This run uses the ASAP7 PDK with modified .lib files. The gates' delay, capacitance and power values were changed, so the results differ from those of the original ASAP7. The other PDK files (.lef, .gds, wire RC) are unchanged.

$ cat config.mk
export PLATFORM = asap7
export DESIGN_NAME = keypad_digit_scanner
export DESIGN_NICKNAME = d
export VERILOG_FILES = /design/src/rtl/keypad_pkg.sv /design/src/rtl/keypad_tick_gen.sv /design/src/rtl/keypad_digit_scanner.sv
export SDC_FILE = /design/constraint.sdc
export NUM_CORES = 1
export LEC_CHECK = 0
export ABC_AREA = 1
export ABC_CLOCK_PERIOD_IN_PS = 360
export BUFFER_PORTS_ARGS = -buffer_cell BUFx4_ASAP7_75t_R
export CORE_ASPECT_RATIO = 1.1
export CORE_MARGIN = 1.2
export CORE_UTILIZATION = 55
export CORNER = TC
export DETAILED_ROUTE_END_ITERATION = 10
export PLACE_DENSITY_LB_ADDON = 0.08
export SLEW_MARGIN = 5
export SYNTH_ARGS = -nofsm -noshare
export SYNTH_HDL_FRONTEND = slang
export SYNTH_SLANG_ARGS = --single-unit
export TC_NLDM_LIB_FILES = /design/modified/asap7sc7p5t_AO_RVT_TT_nldm_211120.lib /design/modified/asap7sc7p5t_INVBUF_RVT_TT_nldm_220122.lib /design/modified/asap7sc7p5t_OA_RVT_TT_nldm_211120.lib /design/modified/asap7sc7p5t_SIMPLE_RVT_TT_nldm_211120.lib /design/modified/asap7sc7p5t_SEQ_RVT_TT_nldm_220123.lib
export TNS_END_PERCENT = 100
$ cat constraint.sdc
# times in ps, capacitances in fF
create_clock -name clk -period 360 [get_ports clk]
set_clock_uncertainty 20 [all_clocks]
set_input_delay 36 -clock clk [delete_from_list [all_inputs] [get_ports clk]]
set_output_delay 36 -clock clk [all_outputs]
set_load 0.5 [all_outputs]
$ cat src/rtl/keypad_pkg.sv
// Shared types and constants for the 4x4 keypad scanner: FSM states, key codes
// and the {row,col} to key-code map.
package keypad_pkg;

    typedef enum logic [1:0] {
        SCAN,
        DEBOUNCE,
        PRESSED,
        RELEASE
    } scan_state_t;

    localparam logic [3:0] KEY_A          = 4'hA;
    localparam logic [3:0] KEY_B          = 4'hB;
    localparam logic [3:0] KEY_LAST_DIGIT = 4'h9;

    // Entry [{row,col}]; '*' = E, '#' = F.
    localparam logic [15:0][3:0] KEYMAP = {
        4'hD, 4'hF, 4'h0, 4'hE,   // row 3: *  0  #  D  (cols 3..0 listed high to low)
        4'hC, 4'h9, 4'h8, 4'h7,   // row 2
        4'hB, 4'h6, 4'h5, 4'h4,   // row 1
        4'hA, 4'h3, 4'h2, 4'h1    // row 0
    };

    function automatic logic single_low(input logic [3:0] r);
        return (r == 4'b1110) || (r == 4'b1101) || (r == 4'b1011) || (r == 4'b0111);
    endfunction

    function automatic logic [1:0] low_index(input logic [3:0] r);
        logic [1:0] idx;
        idx = 2'd0;
        case (r)
            4'b1101: idx = 2'd1;
            4'b1011: idx = 2'd2;
            4'b0111: idx = 2'd3;
            default: idx = 2'd0;
        endcase
        return idx;
    endfunction

endpackage

$ cat src/rtl/keypad_tick_gen.sv
// Free-running divider producing a one-cycle scan tick every SCAN_DIV clocks,
// asserted while the counter sits at SCAN_DIV-1.
module keypad_tick_gen #(
    parameter int SCAN_DIV = 40000
) (
    input  logic clk,
    input  logic reset,
    output logic tick
);

    localparam int TW = (SCAN_DIV > 1) ? $clog2(SCAN_DIV) : 1;
    localparam logic [TW-1:0] LAST = TW'(SCAN_DIV - 1);

    logic [TW-1:0] cnt;

    always_ff @(posedge clk or negedge reset) begin
        if (!reset) begin
            cnt <= '0;
        end else if (cnt == LAST) begin
            cnt <= '0;
        end else begin
            cnt <= cnt + 1'b1;
        end
    end

    assign tick = (cnt == LAST);

endmodule

$ cat src/rtl/keypad_digit_scanner.sv
// 4x4 keypad scanner: rotates one active-low column per tick, debounces a single
// pressed row, and turns accepted keys into digit/load strobes and the enable level.
module keypad_digit_scanner
    import keypad_pkg::*;
#(
    parameter int SCAN_DIV       = 40000,
    parameter int DEBOUNCE_TICKS = 20
) (
    input  logic       clk,
    input  logic       reset,
    input  logic [3:0] rows,
    output logic [3:0] cols,
    output logic [3:0] digit,
    output logic       load,
    output logic       en
);

    localparam int CW = $clog2(DEBOUNCE_TICKS + 1);
    localparam logic [CW-1:0] DB_LAST = CW'(DEBOUNCE_TICKS);

    logic          tick;
    logic [3:0]    rows_meta;
    logic [3:0]    rows_sync;
    scan_state_t   state, state_next;
    logic [CW-1:0] count, count_next, count_inc;
    logic [1:0]    col_idx, col_next;
    logic [1:0]    key_row, key_row_next;
    logic [1:0]    key_col, key_col_next;
    logic [3:0]    digit_next;
    logic          load_next;
    logic          en_next;
    logic          row_single;
    logic [1:0]    row_idx;
    logic [3:0]    key_code;

    keypad_tick_gen #(
        .SCAN_DIV(SCAN_DIV)
    ) u_tick_gen (
        .clk  (clk),
        .reset(reset),
        .tick (tick)
    );

    // Synchroniser resets to "all released" so reset never looks like a press.
    always_ff @(posedge clk or negedge reset) begin
        if (!reset) begin
            rows_meta <= 4'hF;
            rows_sync <= 4'hF;
        end else begin
            rows_meta <= rows;
            rows_sync <= rows_meta;
        end
    end

    assign row_single = single_low(rows_sync);
    assign row_idx    = low_index(rows_sync);
    assign count_inc  = count + 1'b1;
    assign key_code   = KEYMAP[{key_row, key_col}];
    assign cols       = ~(4'b0001 << col_idx);

    always_ff @(posedge clk or negedge reset) begin
        if (!reset) begin
            state   <= SCAN;
            count   <= '0;
            col_idx <= 2'd0;
            key_row <= 2'd0;
            key_col <= 2'd0;
            digit   <= 4'd0;
            load    <= 1'b0;
            en      <= 1'b0;
        end else begin
            state   <= state_next;
            count   <= count_next;
            col_idx <= col_next;
            key_row <= key_row_next;
            key_col <= key_col_next;
            digit   <= digit_next;
            load    <= load_next;
            en      <= en_next;
        end
    end

    always_comb begin
        state_next   = state;
        count_next   = count;
        col_next     = col_idx;
        key_row_next = key_row;
        key_col_next = key_col;
        digit_next   = digit;
        load_next    = 1'b0;
        en_next      = en;
        case (state)
            SCAN: begin
                if (tick) begin
                    if (row_single) begin
                        key_row_next = row_idx;
                        key_col_next = col_idx;
                        count_next   = CW'(1);
                        state_next   = (DEBOUNCE_TICKS == 1) ? PRESSED : DEBOUNCE;
                    end else begin
                        col_next = col_idx + 2'd1;
                    end
                end
            end
            DEBOUNCE: begin
                if (tick) begin
                    if (row_single && (row_idx == key_row)) begin
                        count_next = count_inc;
                        if (count_inc == DB_LAST) begin
                            state_next = PRESSED;
                        end
                    end else begin
                        state_next = SCAN;
                        col_next   = col_idx + 2'd1;
                    end
                end
            end
            PRESSED: begin
                state_next = RELEASE;
                count_next = '0;
                if (key_code <= KEY_LAST_DIGIT) begin
                    digit_next = key_code;
                    load_next  = 1'b1;
                end else if (key_code == KEY_A) begin
                    en_next = 1'b1;
                end else if (key_code == KEY_B) begin
                    en_next = 1'b0;
                end
            end
            RELEASE: begin
                // Any row low during release restarts the quiet count, so a held key never repeats.
                if (tick) begin
                    if (rows_sync == 4'hF) begin
                        if (count_inc == DB_LAST) begin
                            state_next = SCAN;
                            count_next = '0;
                            col_next   = col_idx + 2'd1;
                        end else begin
                            count_next = count_inc;
                        end
                    end else begin
                        count_next = '0;
                    end
                end
            end
            default: begin
                state_next = SCAN;
            end
        endcase
    end

endmodule

$ cat asap7_excerpts/config.mk
# Excerpt of asap7/config.mk
# A value set with ?= is a default, which the design's own settings replace.
export DONT_USE_CELLS          = *x1p*_ASAP7* *xp*_ASAP7*
export DONT_USE_CELLS          += SDF* ICG*
export MIN_ROUTING_LAYER       ?= M2
export MIN_CLK_ROUTING_LAYER   ?= M4
export MAX_ROUTING_LAYER       ?= M7
$ cat asap7_excerpts/tech.lef
# Excerpt of asap7/lef/asap7_tech_1x_201209.lef
LAYER M2
  TYPE ROUTING ;
  DIRECTION HORIZONTAL ;
  WIDTH 0.018 ;
  PITCH 0.045 0.036 ;
END M2
LAYER M3
  TYPE ROUTING ;
  DIRECTION VERTICAL ;
  PITCH 0.036 ;
  WIDTH 0.018 ;
END M3
LAYER M4
  TYPE ROUTING ;
  DIRECTION HORIZONTAL ;
  PITCH 0.048 ;
  WIDTH 0.024 ;
END M4
LAYER M5
  TYPE ROUTING ;
  DIRECTION VERTICAL ;
  PITCH 0.048 ;
  WIDTH 0.024 ;
END M5
LAYER M6
  TYPE ROUTING ;
  DIRECTION HORIZONTAL ;
  PITCH 0.064 ;
  WIDTH 0.032 ;
END M6
LAYER M7
  TYPE ROUTING ;
  DIRECTION VERTICAL ;
  PITCH 0.064 ;
  WIDTH 0.032 ;
  TYPE ROUTING ;
  DIRECTION VERTICAL ;
END M7
# Excerpt of asap7/lef/asap7sc7p5t_28_R_1x_220121a.lef
SITE asap7sc7p5t
  CLASS CORE ;
  SIZE 0.054 BY 0.270 ;
END asap7sc7p5t
$ cat asap7_excerpts/setRC.tcl
# Excerpt of asap7/setRC.tcl
# kohm/um and fF/um, for estimates until the routed wires are extracted.
set_layer_rc -layer M2 -resistance 4.62311E-02 -capacitance 1.84542E-01
set_layer_rc -layer M3 -resistance 3.63251E-02 -capacitance 1.53955E-01
set_layer_rc -layer M4 -resistance 2.03083E-02 -capacitance 1.89434E-01
set_layer_rc -layer M5 -resistance 1.93005E-02 -capacitance 1.71593E-01
set_layer_rc -layer M6 -resistance 1.18619E-02 -capacitance 1.76146E-01
set_layer_rc -layer M7 -resistance 1.25311E-02 -capacitance 1.47030E-01
set_wire_rc -signal -resistance 3.23151E-02 -capacitance 1.73323E-01
set_wire_rc -clock -resistance 5.13971E-02 -capacitance 1.44549E-01
$ cat asap7_excerpts/modified/cells.lib
/* modified .lib: these are not the original PDK's values */
/* Excerpt of the modified library that the flow read. It holds, for a selection of cell families,
   the type with the most instances after synthesis of the first run. It also covers part of the
   worst setup path after layout of the first run. Delay tables are given for some arcs of that
   path, cut to the rows and columns near its slews and loads. The other tables are samples, cut to
   their first index points. Units and nominal conditions, the same in each file, are given once.
   Everything else is left out. */
/* /design/modified/asap7sc7p5t_AO_RVT_TT_nldm_211120.lib (modified) */
library (asap7sc7p5t_AO_RVT_TT_nldm_211120) {
  delay_model : table_lookup;
  capacitive_load_unit (1,ff);
  leakage_power_unit : "1pW";
  time_unit : "1ps";
  voltage_unit : "1V";
  input_threshold_pct_fall : 50;
  input_threshold_pct_rise : 50;
  nom_voltage : 0.7;
  output_threshold_pct_fall : 50;
  output_threshold_pct_rise : 50;
  slew_lower_threshold_pct_fall : 10;
  slew_lower_threshold_pct_rise : 10;
  slew_upper_threshold_pct_fall : 90;
  slew_upper_threshold_pct_rise : 90;
  lu_table_template (delay_template_7x7_x1) {
    variable_1 : input_net_transition;
    variable_2 : total_output_net_capacitance;
  }
  cell (AO21x1_ASAP7_75t_R) {
    area : 0.08748;
    leakage_power () {
      value : 124.973;
    }
    pin (Y) {
      direction : output;
      function : "(A1 * A2) + (B)";
      max_capacitance : 46.08;
    }
    pin (A1) {
      direction : input;
      capacitance : 0.683911;
    }
    pin (A2) {
      direction : input;
      capacitance : 0.701125;
    }
    pin (B) {
      direction : input;
      capacitance : 0.702007;
    }
  }
  cell (AOI21x1_ASAP7_75t_R) {
    area : 0.11664;
    pin (Y) {
      direction : output;
      function : "(!A1 * !B) + (!A2 * !B)";
      max_capacitance : 23.04;
      timing () {
        related_pin : "A2";
        timing_sense : negative_unate;
        timing_type : combinational;
        cell_rise (delay_template_7x7_x1) {
          index_1 ("10, 20, 40");
          index_2 ("1.44, 2.88");
          values ( \
            "18.1109, 25.1209", \
            "21.4621, 28.5215", \
            "26.6951, 34.7985" \
          );
        }
      }
    }
    pin (A1) {
      direction : input;
      capacitance : 1.3684;
    }
    pin (A2) {
      direction : input;
      capacitance : 1.18485;
    }
    pin (B) {
      direction : input;
      capacitance : 1.39528;
    }
  }
}
/* /design/modified/asap7sc7p5t_INVBUF_RVT_TT_nldm_220122.lib (modified) */
library (asap7sc7p5t_INVBUF_RVT_TT_nldm_211120) {
  lu_table_template (delay_template_7x7_x1) {
    variable_1 : input_net_transition;
    variable_2 : total_output_net_capacitance;
  }
  power_lut_template (power_template_7x7_x1) {
    variable_1 : input_transition_time;
    variable_2 : total_output_net_capacitance;
  }
  cell (BUFx6f_ASAP7_75t_R) {
    area : 0.1458;
    leakage_power () {
      value : 433.828;
    }
    pin (Y) {
      direction : output;
      function : "A";
      max_capacitance : 184.32;
      timing () {
        related_pin : "A";
        timing_sense : positive_unate;
        timing_type : combinational;
        cell_rise (delay_template_7x7_x1) {
          index_1 ("10, 20");
          index_2 ("2.88, 5.76");
          values ( \
            "20.6891, 23.7339", \
            "24.8541, 27.8866" \
          );
        }
      }
    }
    pin (A) {
      direction : input;
      capacitance : 1.07055;
    }
  }
  cell (INVx1_ASAP7_75t_R) {
    area : 0.04374;
    leakage_power () {
      value : 75.2034;
    }
    pin (Y) {
      direction : output;
      function : "!A";
      max_capacitance : 46.08;
      internal_power () {
        related_pin : "A";
        rise_power (power_template_7x7_x1) {
          index_1 ("5, 10");
          index_2 ("0.72, 1.44, 2.88");
          values ( \
            "0.127655, 0.130995, 0.133251", \
            "0.122049, 0.1252, 0.126165" \
          );
        }
      }
    }
    pin (A) {
      direction : input;
      capacitance : 0.725316;
    }
  }
  cell (INVx4_ASAP7_75t_R) {
    area : 0.08748;
    pin (Y) {
      direction : output;
      function : "!A";
      max_capacitance : 184.32;
      timing () {
        related_pin : "A";
        timing_sense : negative_unate;
        timing_type : combinational;
        cell_rise (delay_template_7x7_x1) {
          index_1 ("10, 20, 40, 80");
          index_2 ("2.88, 5.76, 11.52");
          values ( \
            "9.37606, 12.6589, 19.0944", \
            "12.4786, 16.7436, 23.478", \
            "16.7598, 22.6313, 31.392", \
            "22.5488, 30.5959, 42.8239" \
          );
        }
      }
    }
    pin (A) {
      direction : input;
      capacitance : 2.73365;
    }
  }
}
/* /design/modified/asap7sc7p5t_OA_RVT_TT_nldm_211120.lib (modified) */
library (asap7sc7p5t_OA_RVT_TT_nldm_211120) {
  lu_table_template (delay_template_7x7_x1) {
    variable_1 : input_net_transition;
    variable_2 : total_output_net_capacitance;
  }
  cell (OAI21x1_ASAP7_75t_R) {
    area : 0.11664;
    leakage_power () {
      value : 229.739;
    }
    pin (Y) {
      direction : output;
      function : "(!A1 * !A2) + (!B)";
      max_capacitance : 46.08;
      timing () {
        related_pin : "A2";
        timing_sense : negative_unate;
        timing_type : combinational;
        cell_fall (delay_template_7x7_x1) {
          index_1 ("10, 20");
          index_2 ("0.72, 1.44");
          values ( \
            "11.8955, 14.6353", \
            "14.4548, 17.5475" \
          );
        }
      }
    }
    pin (A1) {
      direction : input;
      capacitance : 1.25701;
    }
    pin (A2) {
      direction : input;
      capacitance : 1.07632;
    }
    pin (B) {
      direction : input;
      capacitance : 1.41328;
    }
  }
}
/* /design/modified/asap7sc7p5t_SIMPLE_RVT_TT_nldm_211120.lib (modified) */
library (asap7sc7p5t_SIMPLE_RVT_TT_nldm_211120) {
  lu_table_template (delay_template_7x7_x1) {
    variable_1 : input_net_transition;
    variable_2 : total_output_net_capacitance;
  }
  power_lut_template (power_template_7x7_x1) {
    variable_1 : input_transition_time;
    variable_2 : total_output_net_capacitance;
  }
  cell (AND2x2_ASAP7_75t_R) {
    area : 0.08748;
    leakage_power () {
      value : 232.168;
    }
    pin (Y) {
      direction : output;
      function : "(A * B)";
      max_capacitance : 92.16;
    }
    pin (A) {
      direction : input;
      capacitance : 0.473659;
    }
    pin (B) {
      direction : input;
      capacitance : 0.515796;
    }
  }
  cell (AND2x4_ASAP7_75t_R) {
    area : 0.1458;
    pin (Y) {
      direction : output;
      function : "(A * B)";
      max_capacitance : 184.32;
      timing () {
        related_pin : "B";
        timing_sense : positive_unate;
        timing_type : combinational;
        cell_fall (delay_template_7x7_x1) {
          index_1 ("20, 40, 80");
          index_2 ("2.88, 5.76");
          values ( \
            "28.5382, 32.2394", \
            "36.1919, 39.9698", \
            "46.8392, 50.9579" \
          );
        }
      }
    }
    pin (A) {
      direction : input;
      capacitance : 1.00236;
    }
    pin (B) {
      direction : input;
      capacitance : 0.966689;
    }
  }
  cell (NAND2x1_ASAP7_75t_R) {
    area : 0.08748;
    leakage_power () {
      value : 149.626;
    }
    pin (Y) {
      direction : output;
      function : "(!A) + (!B)";
      max_capacitance : 46.08;
      internal_power () {
        related_pin : "B";
        rise_power (power_template_7x7_x1) {
          index_1 ("5, 10");
          index_2 ("0.72, 1.44, 2.88");
          values ( \
            "0.201651, 0.209672, 0.216169", \
            "0.193718, 0.200002, 0.207272" \
          );
        }
      }
    }
    pin (A) {
      direction : input;
      capacitance : 1.30704;
    }
    pin (B) {
      direction : input;
      capacitance : 1.30724;
    }
  }
  cell (NAND2x2_ASAP7_75t_R) {
    area : 0.1458;
    pin (Y) {
      direction : output;
      function : "(!A) + (!B)";
      max_capacitance : 92.16;
      timing () {
        related_pin : "B";
        timing_sense : negative_unate;
        timing_type : combinational;
        cell_rise (delay_template_7x7_x1) {
          index_1 ("5, 10, 20");
          index_2 ("1.44, 2.88");
          values ( \
            "8.64404, 11.7539", \
            "10.3979, 13.4792", \
            "13.5853, 17.0885" \
          );
        }
      }
    }
    pin (A) {
      direction : input;
      capacitance : 2.53711;
    }
    pin (B) {
      direction : input;
      capacitance : 2.69217;
    }
  }
  cell (NOR2x1_ASAP7_75t_R) {
    area : 0.08748;
    leakage_power () {
      value : 110.785;
    }
    pin (Y) {
      direction : output;
      function : "(!A * !B)";
      max_capacitance : 46.08;
      timing () {
        related_pin : "A";
        timing_sense : negative_unate;
        timing_type : combinational;
        cell_rise (delay_template_7x7_x1) {
          index_1 ("5, 10");
          index_2 ("0.72, 1.44, 2.88");
          values ( \
            "15.6685, 20.4051, 29.7361", \
            "18.2069, 22.9809, 32.3605" \
          );
        }
      }
    }
    pin (A) {
      direction : input;
      capacitance : 1.21165;
    }
    pin (B) {
      direction : input;
      capacitance : 1.23079;
    }
  }
  cell (OR3x1_ASAP7_75t_R) {
    area : 0.08748;
    leakage_power () {
      value : 113.604;
    }
    pin (Y) {
      direction : output;
      function : "(A) + (B) + (C)";
      max_capacitance : 46.08;
      timing () {
        related_pin : "A";
        timing_sense : positive_unate;
        timing_type : combinational;
        cell_rise (delay_template_7x7_x1) {
          index_1 ("5, 10, 20");
          index_2 ("0.72, 1.44, 2.88");
          values ( \
            "21.2875, 26.184, 35.4891", \
            "23.9686, 28.8558, 38.1757", \
            "28.5686, 33.4677, 42.7978" \
          );
        }
      }
    }
    pin (A) {
      direction : input;
      capacitance : 0.68615;
    }
    pin (B) {
      direction : input;
      capacitance : 0.641552;
    }
    pin (C) {
      direction : input;
      capacitance : 0.641884;
    }
  }
  cell (TIEHIx1_ASAP7_75t_R) {
    area : 0.04374;
    leakage_power () {
      value : 0.885601;
    }
    pin (H) {
      direction : output;
      function : "1";
    }
  }
  cell (XOR2x2_ASAP7_75t_R) {
    area : 0.16038;
    leakage_power () {
      value : 294.333;
    }
    pin (Y) {
      direction : output;
      function : "(A * !B) + (!A * B)";
      max_capacitance : 92.16;
      timing () {
        related_pin : "A";
        timing_sense : positive_unate;
        timing_type : combinational;
        when : "!B";
        cell_rise (delay_template_7x7_x1) {
          index_1 ("5, 10");
          index_2 ("1.44, 2.88, 5.76");
          values ( \
            "31.5803, 36.9362, 46.1153", \
            "33.2341, 38.5863, 47.7653" \
          );
        }
      }
    }
    pin (A) {
      direction : input;
      capacitance : 1.17867;
    }
    pin (B) {
      direction : input;
      capacitance : 1.2442;
    }
  }
}
/* /design/modified/asap7sc7p5t_SEQ_RVT_TT_nldm_220123.lib (modified) */
library (asap7sc7p5t_SEQ_RVT_TT_nldm_220123) {
  lu_table_template (delay_template_7x7) {
    variable_1 : input_net_transition;
    variable_2 : total_output_net_capacitance;
  }
  power_lut_template (passive_power_template_7x1) {
    variable_1 : input_transition_time;
  }
  cell (DFFASRHQNx1_ASAP7_75t_R) {
    area : 0.37908;
    leakage_power () {
      value : 479.001;
    }
    pin (QN) {
      direction : output;
      function : "IQN";
      max_capacitance : 46.08;
      timing () {
        related_pin : "CLK";
        timing_sense : non_unate;
        timing_type : rising_edge;
        cell_fall (delay_template_7x7) {
          index_1 ("40, 80, 160");
          index_2 ("0.72, 1.44");
          values ( \
            "81.9562, 89.5465", \
            "92.6147, 100.23", \
            "107.262, 114.82" \
          );
        }
      }
    }
    pin (CLK) {
      direction : input;
      capacitance : 0.629543;
      internal_power () {
        when : "(!D * !RESETN * !SETN * !QN)";
        rise_power (passive_power_template_7x1) {
          index_1 ("5, 10, 20");
          values ( \
            "0.256333, 0.253544, 0.248859" \
          );
        }
      }
    }
    pin (D) {
      direction : input;
      capacitance : 0.763883;
    }
    pin (RESETN) {
      direction : input;
      capacitance : 1.00611;
    }
    pin (SETN) {
      direction : input;
      capacitance : 1.46805;
    }
    ff (IQN,IQNN) {
      clear : "!SETN";
      clocked_on : "CLK";
      next_state : "!D";
      preset : "!RESETN";
    }
  }
}
Results with the modified .lib:
# Use of the excerpt's cells after synthesis of the first run
[synth_cell_usage]
columns = ["lib_cell", "n", "area_um2"]
rows = [
  ["INVx1", 52, 2.274],
  ["NAND2x1", 44, 3.849],
  ["DFFASRHQNx1", 43, 16.300],
  ["AO21x1", 18, 1.575],
  ["AND2x2", 16, 1.400],
  ["OAI21x1", 15, 1.750],
  ["NOR2x1", 12, 1.050],
  ["XOR2x2", 8, 1.283],
  ["NAND2x2", 7, 1.021],
  ["BUFx6f", 5, 0.729],
  ["OR3x1", 5, 0.437],
  ["AOI21x1", 4, 0.467],
  ["AND2x4", 1, 0.146],
  ["TIEHIx1", 1, 0.044],
  ["other types (16)", 64, 6.823],
  ["all cells", 295, 39.147],
]

# Worst setup path after layout of the first run, arc by arc
# Extracted parasitics: loads include the wires, and delays are computed at the effective capacitance, not at the whole load.
[layout_path_start]
path_type = "register -> register"
launch_clk_at_ps = 75.6
[layout_arcs]
columns = ["lib_cell", "pins", "edges", "input_wire_delay_ps", "in_slew_ps", "load_cap_fF", "arc_delay_ps", "t_out_ps"]
rows = [
  ["DFFASRHQNx1", "CLK to QN", "rise to fall", 0.0, 63.1, 1.08, 91.9, 167.5],
  ["BUFx6f", "A to Y", "fall to fall", 0.0, 31.5, 10.40, 37.6, 205.1],
  ["INVx4", "A to Y", "fall to rise", 0.8, 22.8, 3.54, 14.0, 219.9],
  ["BUFx3", "A to Y", "rise to rise", 0.2, 15.9, 1.56, 24.2, 244.3],
  ["NAND2x1", "A to Y", "rise to fall", 0.2, 11.6, 1.43, 11.3, 255.8],
  ["NAND2x1", "B to Y", "fall to rise", 0.1, 14.1, 1.32, 14.2, 270.1],
  ["OAI21x1", "A2 to Y", "rise to fall", 0.2, 19.2, 1.30, 16.7, 286.9],
  ["AOI21x1", "A2 to Y", "fall to rise", 0.2, 19.6, 2.72, 27.5, 314.6],
  ["NAND3x1", "A to Y", "rise to fall", 0.3, 39.9, 2.47, 21.2, 336.1],
  ["AND2x4", "B to Y", "fall to fall", 0.2, 27.4, 4.70, 33.4, 369.7],
  ["NAND2x2", "B to Y", "fall to rise", 0.7, 16.7, 2.52, 14.9, 385.4],
  ["BUFx6f", "A to Y", "rise to rise", 0.3, 19.9, 2.84, 24.7, 410.3],
  ["NAND2x2", "B to Y", "rise to fall", 0.3, 11.1, 1.75, 9.0, 419.6],
  ["NAND2x1", "A to Y", "fall to rise", 0.3, 16.8, 0.87, 15.3, 435.2],
]
[layout_path_end]
arrival_time_ps = 435.3
required_ps = 396.1
slack_ps = -39.1

Results with the modified .lib:
==> results.txt, run 1 <==
* Initial standard-cell utilization of the core: 56.7%
* Pin count of the biggest net entering global routing: 29
* Area growth, synth to finish: 40.0%
- Derived from the worst setup path, the maximum achievable clock frequency is 2.51 GHz.
- Synthesis Warnings: 1
- CTS placed an instance of BUFx2 at the clock tree root.
- Insertion delay to the later sink of the worst-skew pair: 78 ps
- STA classifies the critical path endpoint as a flip-flop.
- Counting the fill cells in the layout gives 362.
* Standard cell core area: 69.1 um2
- The design draws 201 uW.
* Adder-cell share of the synthesized area: 0%
- Number of nets at the end of the flow: 463
- Summing the areas of all compound-gate instances in the mapped netlist gives 12.1% of the synthesized area.
* Worst R2R Path Depth: 13
- Die W: 10.4 um
* Residual overflow from global routing: 0
- Clock-pin slew reported for the worst setup and hold paths after clock tree synthesis: 68 ps
- Power share of the clock group: 42.5%
- In this run the cell area of the synthesized design comes to 39.1 um2.
* Number of hold-slack violations in the final timing report: 0
- After synthesis, the largest family of logic cells by area is simple AND/OR/NAND/NOR gates.
- In this run switching power makes up 38.7% of total power.
- The min-delay analysis places its worst path in the category in2async.
* XOR/XNOR Fraction of Synth Area: 3.69%
- Worst rel slew slack: 30.2%
- CTS Buf Count: 5
- Chip Height: 11.2 um
* I/O Pins: 16
- The HPWL after detailed placement is 483 um.
* Via count of the first global-routing pass: 2790
* Fin util: 79.4%
- Via count: 2832
- Category of the most critical setup path: reg2reg
* Final RePlAce weighted congestion: 0.563
* Top library cells by usage in the layout, fill and taps aside: BUFx3, INVx1, DFFASRHQNx1, TIEHIx1, NAND2x1
* Post-Syn Area per Cell: 0.133 um2
- The setup check on the worst reg-to-reg path leaves a slack of -39 ps.
* Cell count after synthesis: 295
* Maximum vdd ir drop: 1.57 mV
* Category of the worst setup path launch point: flip-flop
- Simple-gate share of the synthesized area: 31.2%
* Clock tree from TritonCTS: built
- Count of input and output buffers: 15
- Most common cell after layout, fill and taps aside: BUFx3
* Number of distinct library cell variants in the gate-level netlist after synthesis: 30
- Setup repair after global routing could not meet its margin everywhere.
* Num rows: 32
- Count of placed standard cells including taps: 471
- First-pass iteration count of the detailed router: 3
- Routed length per placed instance: 1.28 um
- Post-Place Worst Slack: -37.7 ps
- In the routed design, unresolved DRC markers number 0.
* Ratio of final minimum period to clock period: 111%
- The clock passes through at most 2 buffers.
- After detailed routing, the total wire length is 670 um.
- Status: complete, but fails checks
* Worst endpoint data arrival time: 435 ps
- Cells with a size suffix above 1 make up 45.2% of the layout.
- Overall die area: 117 um2
* Portion of the post-synthesis area used by sequential elements: 41.6%
- Post-Layout Cell Count: 522
- For this run, the total global-route usage over all layers was measured as 7.39%.
- Setup violations remaining at the end of the flow were counted as 23.
* Share of power burned in registers: 41.4%
- Combinational logic burns 16.0% of the power.
- Number of nets with antenna violations after routing: 0
- Violations in the final reports: negative setup slack
- Required time of the critical path: 396 ps
- Internal power contribution: 123 uW
- After layout, the worst setup slack is -39.1 ps.
- Iter 0 DRT Violations: 40
- Of all nets on the critical path, the largest fanout is 5.
- The first global-routing pass estimated 1160 um of wire.
- Via density per instance: 5.43
- For this design the static power due to leakage is 0.0749 uW.
* Least-Margin Pin Slew: 223 ps
- Power spread over the standard cell area amounts to 3670 nW/um2.
- Antenna Cells: 0
- Max-slew violation count: 0
* H-tree lvl count: 2
* Switching power total: 77.7 uW
- The tool flagged a number of max-cap violations equal to 0.
- The clock drives 43 sinks.
- In this run, synthesis produced a sequential element count of 43.
* Clock period minus worst slack: 399 ps
[layout make-up]
type / instances / area [um2] / share of cell area [%]
clock buffers: 5 / 0.365 / 0.665
inverters: 62 / 3.05 / 5.56
well taps: 64 / 1.87 / 3.41
multi-input cells: 176 / 19.6 / 35.7
clock inverters: 3 / 0.219 / 0.399
flip-flops and latches: 43 / 16.3 / 29.7
repair buffers: 126 / 11.6 / 21.1
tie cells: 43 / 1.88 / 3.43
[critical path, cell delays in order, from the launching register on]
cell and delay [ps]:
DFFASRHQNx1 92, BUFx6f 38, INVx4 14, BUFx3 24, NAND2x1 11, NAND2x1 14, OAI21x1 17, AOI21x1 28
NAND3x1 21, AND2x4 33, NAND2x2 15, BUFx6f 25, NAND2x2 9, NAND2x1 15
[power by group through the flow]
stage | logic, uW | clock network [uW] | registers (uW)
after floorplan | 14.4 | 0 | 86.5
after global placement | 22.2 | 0 | 86.5
after detailed placement | 22.4 | 0 | 86.5
after CTS | 29.2 | 86.6 | 83.2
after global routing | 33.8 | 90.2 | 83.3
final | 32.2 | 85.4 | 83.2
[Yosys cell counts, drive strengths merged]
cell type   n  area (um2)
OR2         3       0.262
NAND2      51        4.87
XOR2        8        1.28
NOR2       15        1.49
AOI22       1       0.146
INV        62        2.90
AO21       19        1.68
OR3         6       0.539
AND4        3       0.306
OAI21      15        1.75
BUF        14        1.47
AND3       11       0.977
AOI21       4       0.467
NAND3      14        2.25
XNOR2       1       0.160
AND2       17        1.55
DFFASRHQN  43        16.3
TIEHI       1      0.0437
OA21        7       0.714
[per-layer routing]
metal / GRT usage, % / vias up / routed length, um
M6: 0 / 0 / 0
M7: 0 / - / 0
M3: 17.0 / 92 / 366
M5: 1.54 / 0 / 9
M2: 15.1 / 1555 / 249
M1: - / 1172 / -
M4: 1.97 / 13 / 44
[state kept, by name, indices dropped and copies added (netlist names)]
signal          flops
key_col             2
key_row             2
state               2
rows_sync           4
en                  1
count               5
col_idx             2
digit               4
u_tick_gen.cnt     16
load                1
rows_meta           4
[path summary, 6_finish.rpt]
kind / start / end
setup / recovery: rows_sync[3]$_DFF_PN1_ / col_idx[1]$_DFFE_PN0P_
hold reg to reg: rows_meta[1]$_DFF_PN1_ / rows_sync[1]$_DFF_PN1_
min in group clk: rows[1] / rows_meta[1]$_DFF_PN1_
max in group asynchronous: reset / rows_sync[1]$_DFF_PN1_
hold / removal: reset / u_tick_gen.cnt[10]$_DFF_PN0_
setup reg to reg: rows_sync[3]$_DFF_PN1_ / col_idx[1]$_DFFE_PN0P_
[cell families after synthesis]
logic type      count (synthesis)
buf+inv                        76
xor+xnor                        9
simple gates                  120
compound gates                 46
flops                          43
other cells                     1
[repair_timing]
action,4_1_cts,5_1_grt
pin swaps,24,22
setup buffers,11,11
cloned,1,0
hold endpoints to repair,32,0
gates resized for setup,13,12
setup endpoints to repair,23,25
hold buffers,20,0
[through the flow]
step,cell area (um2),TNS (ps),hold WS [ps]
after global placement,49.4,-427,32.1
after detailed placement,49.4,-503,32.2
after floorplan,41.2,-609,-18.7
final,54.8,-535,10.7
after global routing,54.8,-826,12.3
after CTS,53.1,-553,11.4
No activity file was read; power rests on OpenSTA's default activity.
==> run 2, diff against run 1 <==
Settings changed: SYNTH_HIERARCHICAL from default to 1, SYNTH_MINIMUM_KEEP_SIZE from default to 0.
Results with the modified .lib:
==> run 2 against run 1 <==
- critical path depth fell by 1
- clock power increased by 0.9%
- via count down 3.9%
- highest routed layer unchanged
- global-route usage shrank 0.078 points
- area after synthesis rose by 2.2%
- non-clock buffer count down 20
- synthesized cell count rose by 0.34%
- worst setup slack lost 40 ps
- first-iteration DRC count grew 13%
- the run still ends with negative setup slack unresolved
- register-to-register slack got worse by 40 ps
- critical endpoint is now state[1]$_DFFE_PN0P_
- sequential share of layout area is 1.4 points higher
- routed wire length rose by 0.15%
==> results.txt, run 2 <==
* Category of the worst setup path launch point: flip-flop
* Num rows: 32
- Cell repeated most along the worst path: NAND2x1
- The critical path in this run is classified as reg2reg.
- Number of nets at the end of the flow: 440
* Setup TNS Final: -848 ps
- Via density per instance: 5.46
- Share of layout cells above drive strength 1: 39.2%
- The register with the most flip-flops in the layout has 16 of them.
- Final routed DRC violation total: 0
- The die covers 119 um2.
* Simple-gate share of the synthesized area: 29.8%
- Counting flops and latches in the post-synthesis netlist gives 43.
* Adder-cell share of the synthesized area: 0%
- For this block, the routed nets add up to 671 um of wire.
- Area growth, synth to finish: 31.0%
- In this run the cell area of the synthesized design comes to 40.0 um2.
- Most common cell after layout, fill and taps aside: BUFx3
- The finished cells cover 52.4 um2.
- Clock tree synthesis inserted a total of 5 buffers.
* Number of distinct library cell variants in the gate-level netlist after synthesis: 29
* Global-route wire length before repair: 1140 um
- Hpwl dp: 490 um
- The number of global-route vias before repair was 2650.
- Leading area contributor after synthesis: DFFASRHQNx1
- Ratio of final minimum period to clock period: 122%
* Count of input and output buffers: 15
* Leading post-synthesis cells by cell area: DFFASRHQNx1, NAND2x1, OAI21x1
- Slowest CP cell: DFFASRHQNx1
- Number of hold-slack violations in the final timing report: 0
* Power density of the placed cells: 3860 nW/um2
- After synthesis, the mean cell area works out to 0.135 um2.
- The largest registers in the layout are u_tick_gen/cnt: 16 flops, count: 5 flops.
- The filler cells instantiated in the layout total 389.
* Placed cell area: 48.8 um2
* Clock period minus worst slack: 439 ps
- For the worst setup path, the data arrival time is 494 ps.
- After Yosys synthesis, XOR and XNOR cells account for 6.09% of the synthesized area.
- Maxcap violations: 0
- From left edge to right edge, the die measures 10.5 um.
* Cell count after synthesis: 296
- Least-Margin Pin Slew: 248 ps
* Leading post-synthesis cells by instance count: INVx1, NAND2x1, DFFASRHQNx1, OAI21x1, NOR2x1
- Synthesis Warnings: 33
- The congestion estimate from routability-driven global placement came to 0.563.
- Number of nets with antenna violations after routing: 0
- Leaving out fill and tap cells, the most frequent cells in the layout are BUFx3, INVx1, DFFASRHQNx1, TIEHIx1, NAND2x1.
- On the final layout, the worst hold slack is 2.52 ps.
- Post-Place Worst Slack: -61.9 ps
- Most used standard cell by instance count after synthesis: INVx1
- Standard cell core area: 69.5 um2
* Violations in the final reports: negative setup slack
- Clock-pin slew reported for the worst setup and hold paths after clock tree synthesis: 70 ps
* Clock tree from TritonCTS: built
* Overall Global Routing Usage: 7.32%
- Residual overflow from global routing: 0
- First-pass iteration count of the detailed router: 4
* HP Class: in2reg
* Portion of the post-synthesis area used by sequential elements: 40.7%
- The later pin in the worst-skew pair is clocked with a latency of 78 ps.
* Combinational family with the most area after synthesis: simple AND/OR/NAND/NOR gates
* Pin count of the biggest net entering global routing: 36
- Measured along the y axis, the die boundary spans 11.3 um.
- Largest driver fanout on the critical path: 3
* Area share of the leading cell type in the synthesized netlist: 40.7%
- Of all flip-flops after synthesis, the portion carrying an async set or reset was 100%.
* Antenna Cells: 0
- After detailed routing, the average wire length per cell comes to 1.35 um.
- Largest stage delay on the critical path: 110 ps
- Measured against its own limit, the worst slew margin works out to 22.5%.
* Number of buffers on the longest clock path: 2
* Critical Path End Type: flip-flop
- Once routing completed, OpenROAD measured the worst setup slack at -79.0 ps.
* Status: complete, but fails checks
* Root Driver: BUFx2
- Ordered cell list for the critical path: NOR2x2 -> AND4x1 -> NAND2x1 -> INVx2 -> INVx1 -> AND2x2 -> AOI21x1 -> AND2x4 -> OA21x2 -> OAI21x1 -> NAND2x1 -> NAND2x1
- The H-tree was split into 2 levels.
- Leakage power summed over all cells: 0.0666 uW
- Across the VDD grid, the largest voltage drop is 1.87 mV.
* Sinks on Clock Net: 43
- Top FF cell, synth: DFFASRHQNx1
* Setup Viol. Count Final: 18
- For the worst setup path, the data required time is 415 ps.
- For this run, the top clock speed supported by timing is 2.28 GHz.
- Via count: 2721
* Initial standard-cell utilization of the core: 57.6%
- The count of pins over their slew limit is 0.
* RSZ-0062 raised after global routing: true
- I/O Pins: 16
- Reg with most FFs: u_tick_gen/cnt
* Iter 0 DRT Violations: 45
- The synthesized netlist devotes 12.5% of its cell area to compound gates.
-- run 2: layout make-up --
type,count,area (um2),area share [%]
clock inverter,2,0.190,0.362
timing repair buffer,106,9.42,18.0
clock buffer,5,0.365,0.696
multi-input combinational,180,19.8,37.8
sequential,43,16.3,31.1
inverter,55,2.60,4.95
tie,43,1.88,3.59
tap,64,1.87,3.56
-- run 2: kinds of logic after synthesis --
group | count (synthesis)
AOI/OAI and AO/OA | 46
xor gates and xnor gates | 15
buffers and inverters | 71
DFF | 43
other | 2
and+or+nand+nor | 119
-- run 2: per-stage QoR --
step                      utilization [%]  power, uW  instances
after floorplan                         -        103        337
final                                75.4        202        498
after CTS                            73.9        201        491
after global routing                 75.4        208        498
after detailed placement             70.3        113        459
after global placement               70.3        113        459
-- run 2: repair_timing --
item / CTS / global route
cloned: 1 / 0
gates resized for setup: 2 / 10
hold buffers: 18 / 2
hold endpoints to repair: 47 / 2
pin swaps: 11 / 9
setup endpoints to repair: 19 / 20
setup buffers: 6 / 5
-- run 2: worst max-delay path: cells and delay by family, from the launching register on --
kind | cells | cell delay (ps)
AOI/OAI and AO/OA | 3 | 92
and+or+nand+nor | 7 | 190
buffers and inverters | 2 | 22
DFF | 1 | 110
-- run 2: layer usage --
layer	track usage, %	share of wire [%]	vias to the layer above	wire, um
M1	-	-	1127	-
M2	15.0	35	1489	238
M3	16.4	56	95	376
M4	2.17	6.7	10	45
M5	1.65	1.5	0	10
M6	0	0	0	0
M7	0	0	-	0
-- run 2: path summary, 6_finish.rpt --
kind / startpoint / endpoint / slack, ps / cells past startpoint
min in group asynchronous: reset / rows_meta[1]$_DFF_PN1_ / 27 / 5
worst max register to register: u_tick_gen/cnt[1]$_DFF_PN0_ / state[1]$_DFFE_PN0P_ / -79 / 12
worst min register to register: rows_meta[3]$_DFF_PN1_ / rows_sync[3]$_DFF_PN1_ / 42 / 1
worst max-delay path: u_tick_gen/cnt[1]$_DFF_PN0_ / state[1]$_DFFE_PN0P_ / -79 / 12
max in group asynchronous: reset / key_row[1]$_DFFE_PN0P_ / 205 / 5
worst min-delay path: rows[0] / rows_meta[0]$_DFF_PN1_ / 3 / 4
-- run 2: power by group --
part	internal, uW	switching (uW)
clock network	25.8	60.4
registers	82.6	1.11
logic	14.9	17.1
total	123	78.7
==> run 3, diff against run 2 <==
--- a/config.mk
+++ b/config.mk
@@ -9,5 +9,5 @@
 export ABC_CLOCK_PERIOD_IN_PS = 360
 export BUFFER_PORTS_ARGS = -buffer_cell BUFx4_ASAP7_75t_R
-export CORE_ASPECT_RATIO = 1.1
+export CORE_ASPECT_RATIO = 1.5
 export CORE_MARGIN = 1.2
 export CORE_UTILIZATION = 55
--- a/constraint.sdc
+++ b/constraint.sdc
@@ -4,3 +4,3 @@
 set_input_delay 36 -clock clk [delete_from_list [all_inputs] [get_ports clk]]
 set_output_delay 36 -clock clk [all_outputs]
-set_load 0.5 [all_outputs]
+set_load 1 [all_outputs]
Results with the modified .lib:
==> run 3 against run 2 <==
- the run still ends with negative setup slack unresolved
- critical endpoint is now count[4]$_DFFE_PN0P_
- via count down 0.92%
- critical path depth down 2
- cell area up 2.5%
- largest power group unchanged
- clock power up 8.6%
- flip-flop and latch count unchanged
- sequential share of layout area down 0.77 points
==> results.txt, run 3 (synthesis gave the netlist of run 2 again) <==
- At the worst endpoint, the required time is 395 ps.
- Ranked by flip-flop count, first place goes to u_tick_gen/cnt.
- The net count of the finished layout is 447.
- Via density per instance: 5.20
* M3 Wirelength: 385 um
- At the end of routability-driven placement, the weighted congestion stood at 0.524.
- Overall die area: 120 um2
- Maximum clock frequency: 2.32 GHz
- Number of hold-slack violations in the final timing report: 0
- Most common cell after layout, fill and taps aside: BUFx3
- In the routed design, unresolved DRC markers number 0.
- Clock latency on the worst-skew pair, taken at its later pin, is 80 ps.
- Leakage power summed over all cells: 0.0684 uW
* Status: complete, but fails checks
* Fillers: 378
* Number of buffers on the longest clock path: 2
- Residual overflow from global routing: 0
- M2 Wirelength: 213 um
* Number of nets with antenna violations after routing: 0
* Placed cell area: 49.1 um2
- First-pass iteration count of the detailed router: 2
- 0 antenna diodes ended up in the layout.
- Chip Height: 12.8 um
- After layout, the worst setup slack is -71.9 ps.
- Power density of the placed cells: 3920 nW/um2
* Clock period minus worst slack: 432 ps
- Number of flip-flops under the largest register name: 16
- On the final layout, the worst hold slack is 10.7 ps.
* Count of input and output buffers: 15
* Top library cells by usage in the layout, fill and taps aside: BUFx3, INVx1, NAND2x1, DFFASRHQNx1, TIEHIx1
- Setup TNS Final: -792 ps
- Global routing consumed, over all layers together, 7.15% of the routing resources.
- Hpwl dp: 491 um
- The cell that appears most often on the critical path is BUFx3.
- Overall power consumption after layout is estimated at 211 uW.
- After detailed routing, the average wire length per cell comes to 1.22 um.
* Via count of the first global-routing pass: 2661
- Final design instance area without fill: 53.7 um2
- For this design the top-level I/O count stands at 16.
- The count of pins over their slew limit was 0.
- Sinks on Clock Net: 43
- Iter 0 DRT Violations: 27
* RSZ-0062 raised after global routing: true
- Largest stage delay on the critical path: 98 ps
* Area growth, synth to finish: 34.3%
- The final reports fail on negative setup slack.
- Uppermost layer routed: M5
- The floorplan has 38 rows.
* Post-Place Worst Slack: -63.8 ps
- At the pin with the least slew margin, the transition time is 215 ps.
- The worst path uses 120% of the clock period.
- The largest registers in the layout are u_tick_gen/cnt: 16 flops, count: 5 flops.
* Setup Viol. Count Final: 16
- H-tree lvl count: 2
- Global-route wire length before repair: 1130 um
- Maxcap violations: 0
- Buffers inserted during clock tree synthesis total 5.
* Largest driver fanout on the critical path: 10
- The slowest stage of the critical path is the DFFASRHQNx1 cell.
* Share of layout cells above drive strength 1: 39.6%
* Via count: 2696
* Critical Path End Type: flip-flop
- Die W: 9.36 um
- Final wirelength: 631 um
- Standard cell core area: 70.9 um2
- Initial standard-cell utilization of the core: 56.4%
* Routed wl M4: 20 um
* Maximum vdd ir drop: 1.73 mV
- Category of the worst setup path launch point: flip-flop
- The root buffer cell chosen for the clock tree is BUFx2.
- The worst hold path belongs to the class in2async.
- Ordered cell list for the critical path: BUFx3 -> BUFx3 -> XNOR2x2 -> OAI21x1 -> NAND2x1 -> NAND3x1 -> AOI21x1 -> BUFx6f -> BUFx3 -> OAI21x1
- Clock-pin slew reported for the worst setup and hold paths after clock tree synthesis: 71 ps
- Category of the most critical setup path: reg2reg
* Worst endpoint data arrival time: 467 ps
- Pin count of the biggest net entering global routing: 27
* Worst rel slew slack: 32.8%
- Clock tree from TritonCTS: built
==> run 3: critical path: cells and delay by family, from the launching register on <==
family | cells | cell delay (ps)
flops | 1 | 98
compound gates | 3 | 59
simple gates | 2 | 47
xor+xnor | 1 | 49
buf+inv | 4 | 131
==> run 3: worst paths after layout <==
path                                   startpoint                           end  slack, ps  depth (start not counted)
setup reg to reg           rows_sync[2]$_DFF_PN1_          count[4]$_DFFE_PN0P_        -72                         10
hold / removal                              reset  u_tick_gen/cnt[13]$_DFF_PN0_         11                          5
setup / recovery           rows_sync[2]$_DFF_PN1_          count[4]$_DFFE_PN0P_        -72                         10
min in group clk                          rows[0]        rows_meta[0]$_DFF_PN1_         20                          5
max in group asynchronous                   reset        rows_meta[0]$_DFF_PN1_        157                          5
hold reg to reg            rows_meta[0]$_DFF_PN1_        rows_sync[0]$_DFF_PN1_         41                          1
==> run 3: what timing repair did <==
action,CTS,global route
hold buffers,20,0
gates resized for setup,0,6
endpoints found under the setup margin,16,18
setup buffers,13,8
pin swaps,8,7
cloned,0,0
hold endpoints to repair,30,0
==> run 3: per-stage QoR <==
step / instances / util (%)
detailed placement: 469 / 69.3
global placement: 469 / 69.3
global route: 518 / 75.8
finish: 518 / 75.8
CTS: 510 / 74.3
floorplan: 337 / -
==> run 3: cell type report <==
class,count,area [um2],area share [%]
Timing Repair Buffer,113,10.1,18.8
Sequential cell,43,16.3,30.3
Clock buffer,5,0.365,0.678
Inverter,55,2.55,4.75
Tap cell,76,2.22,4.12
Tie cell,43,1.88,3.50
Clock inverter,3,0.525,0.977
Multi-Input combinational cell,180,19.8,36.8
==> run 3: metal layers <==
| metal | GRT usage [%] | vias to the layer above |
|---|---|---|
| M7 | 0 | - |
| M6 | 0 | 0 |
| M5 | 2.02 | 0 |
| M4 | 1.66 | 13 |
| M3 | 17.6 | 54 |
| M2 | 13.0 | 1488 |
| M1 | - | 1141 |
==> run 3: where the power goes <==
| group | total [uW] | internal, uW | switching (uW) |
|---|---|---|---|
| registers | 83.7 | 82.6 | 1.06 |
| clock network | 93.6 | 28.7 | 64.9 |
| logic | 33.2 | 16.0 | 17.1 |
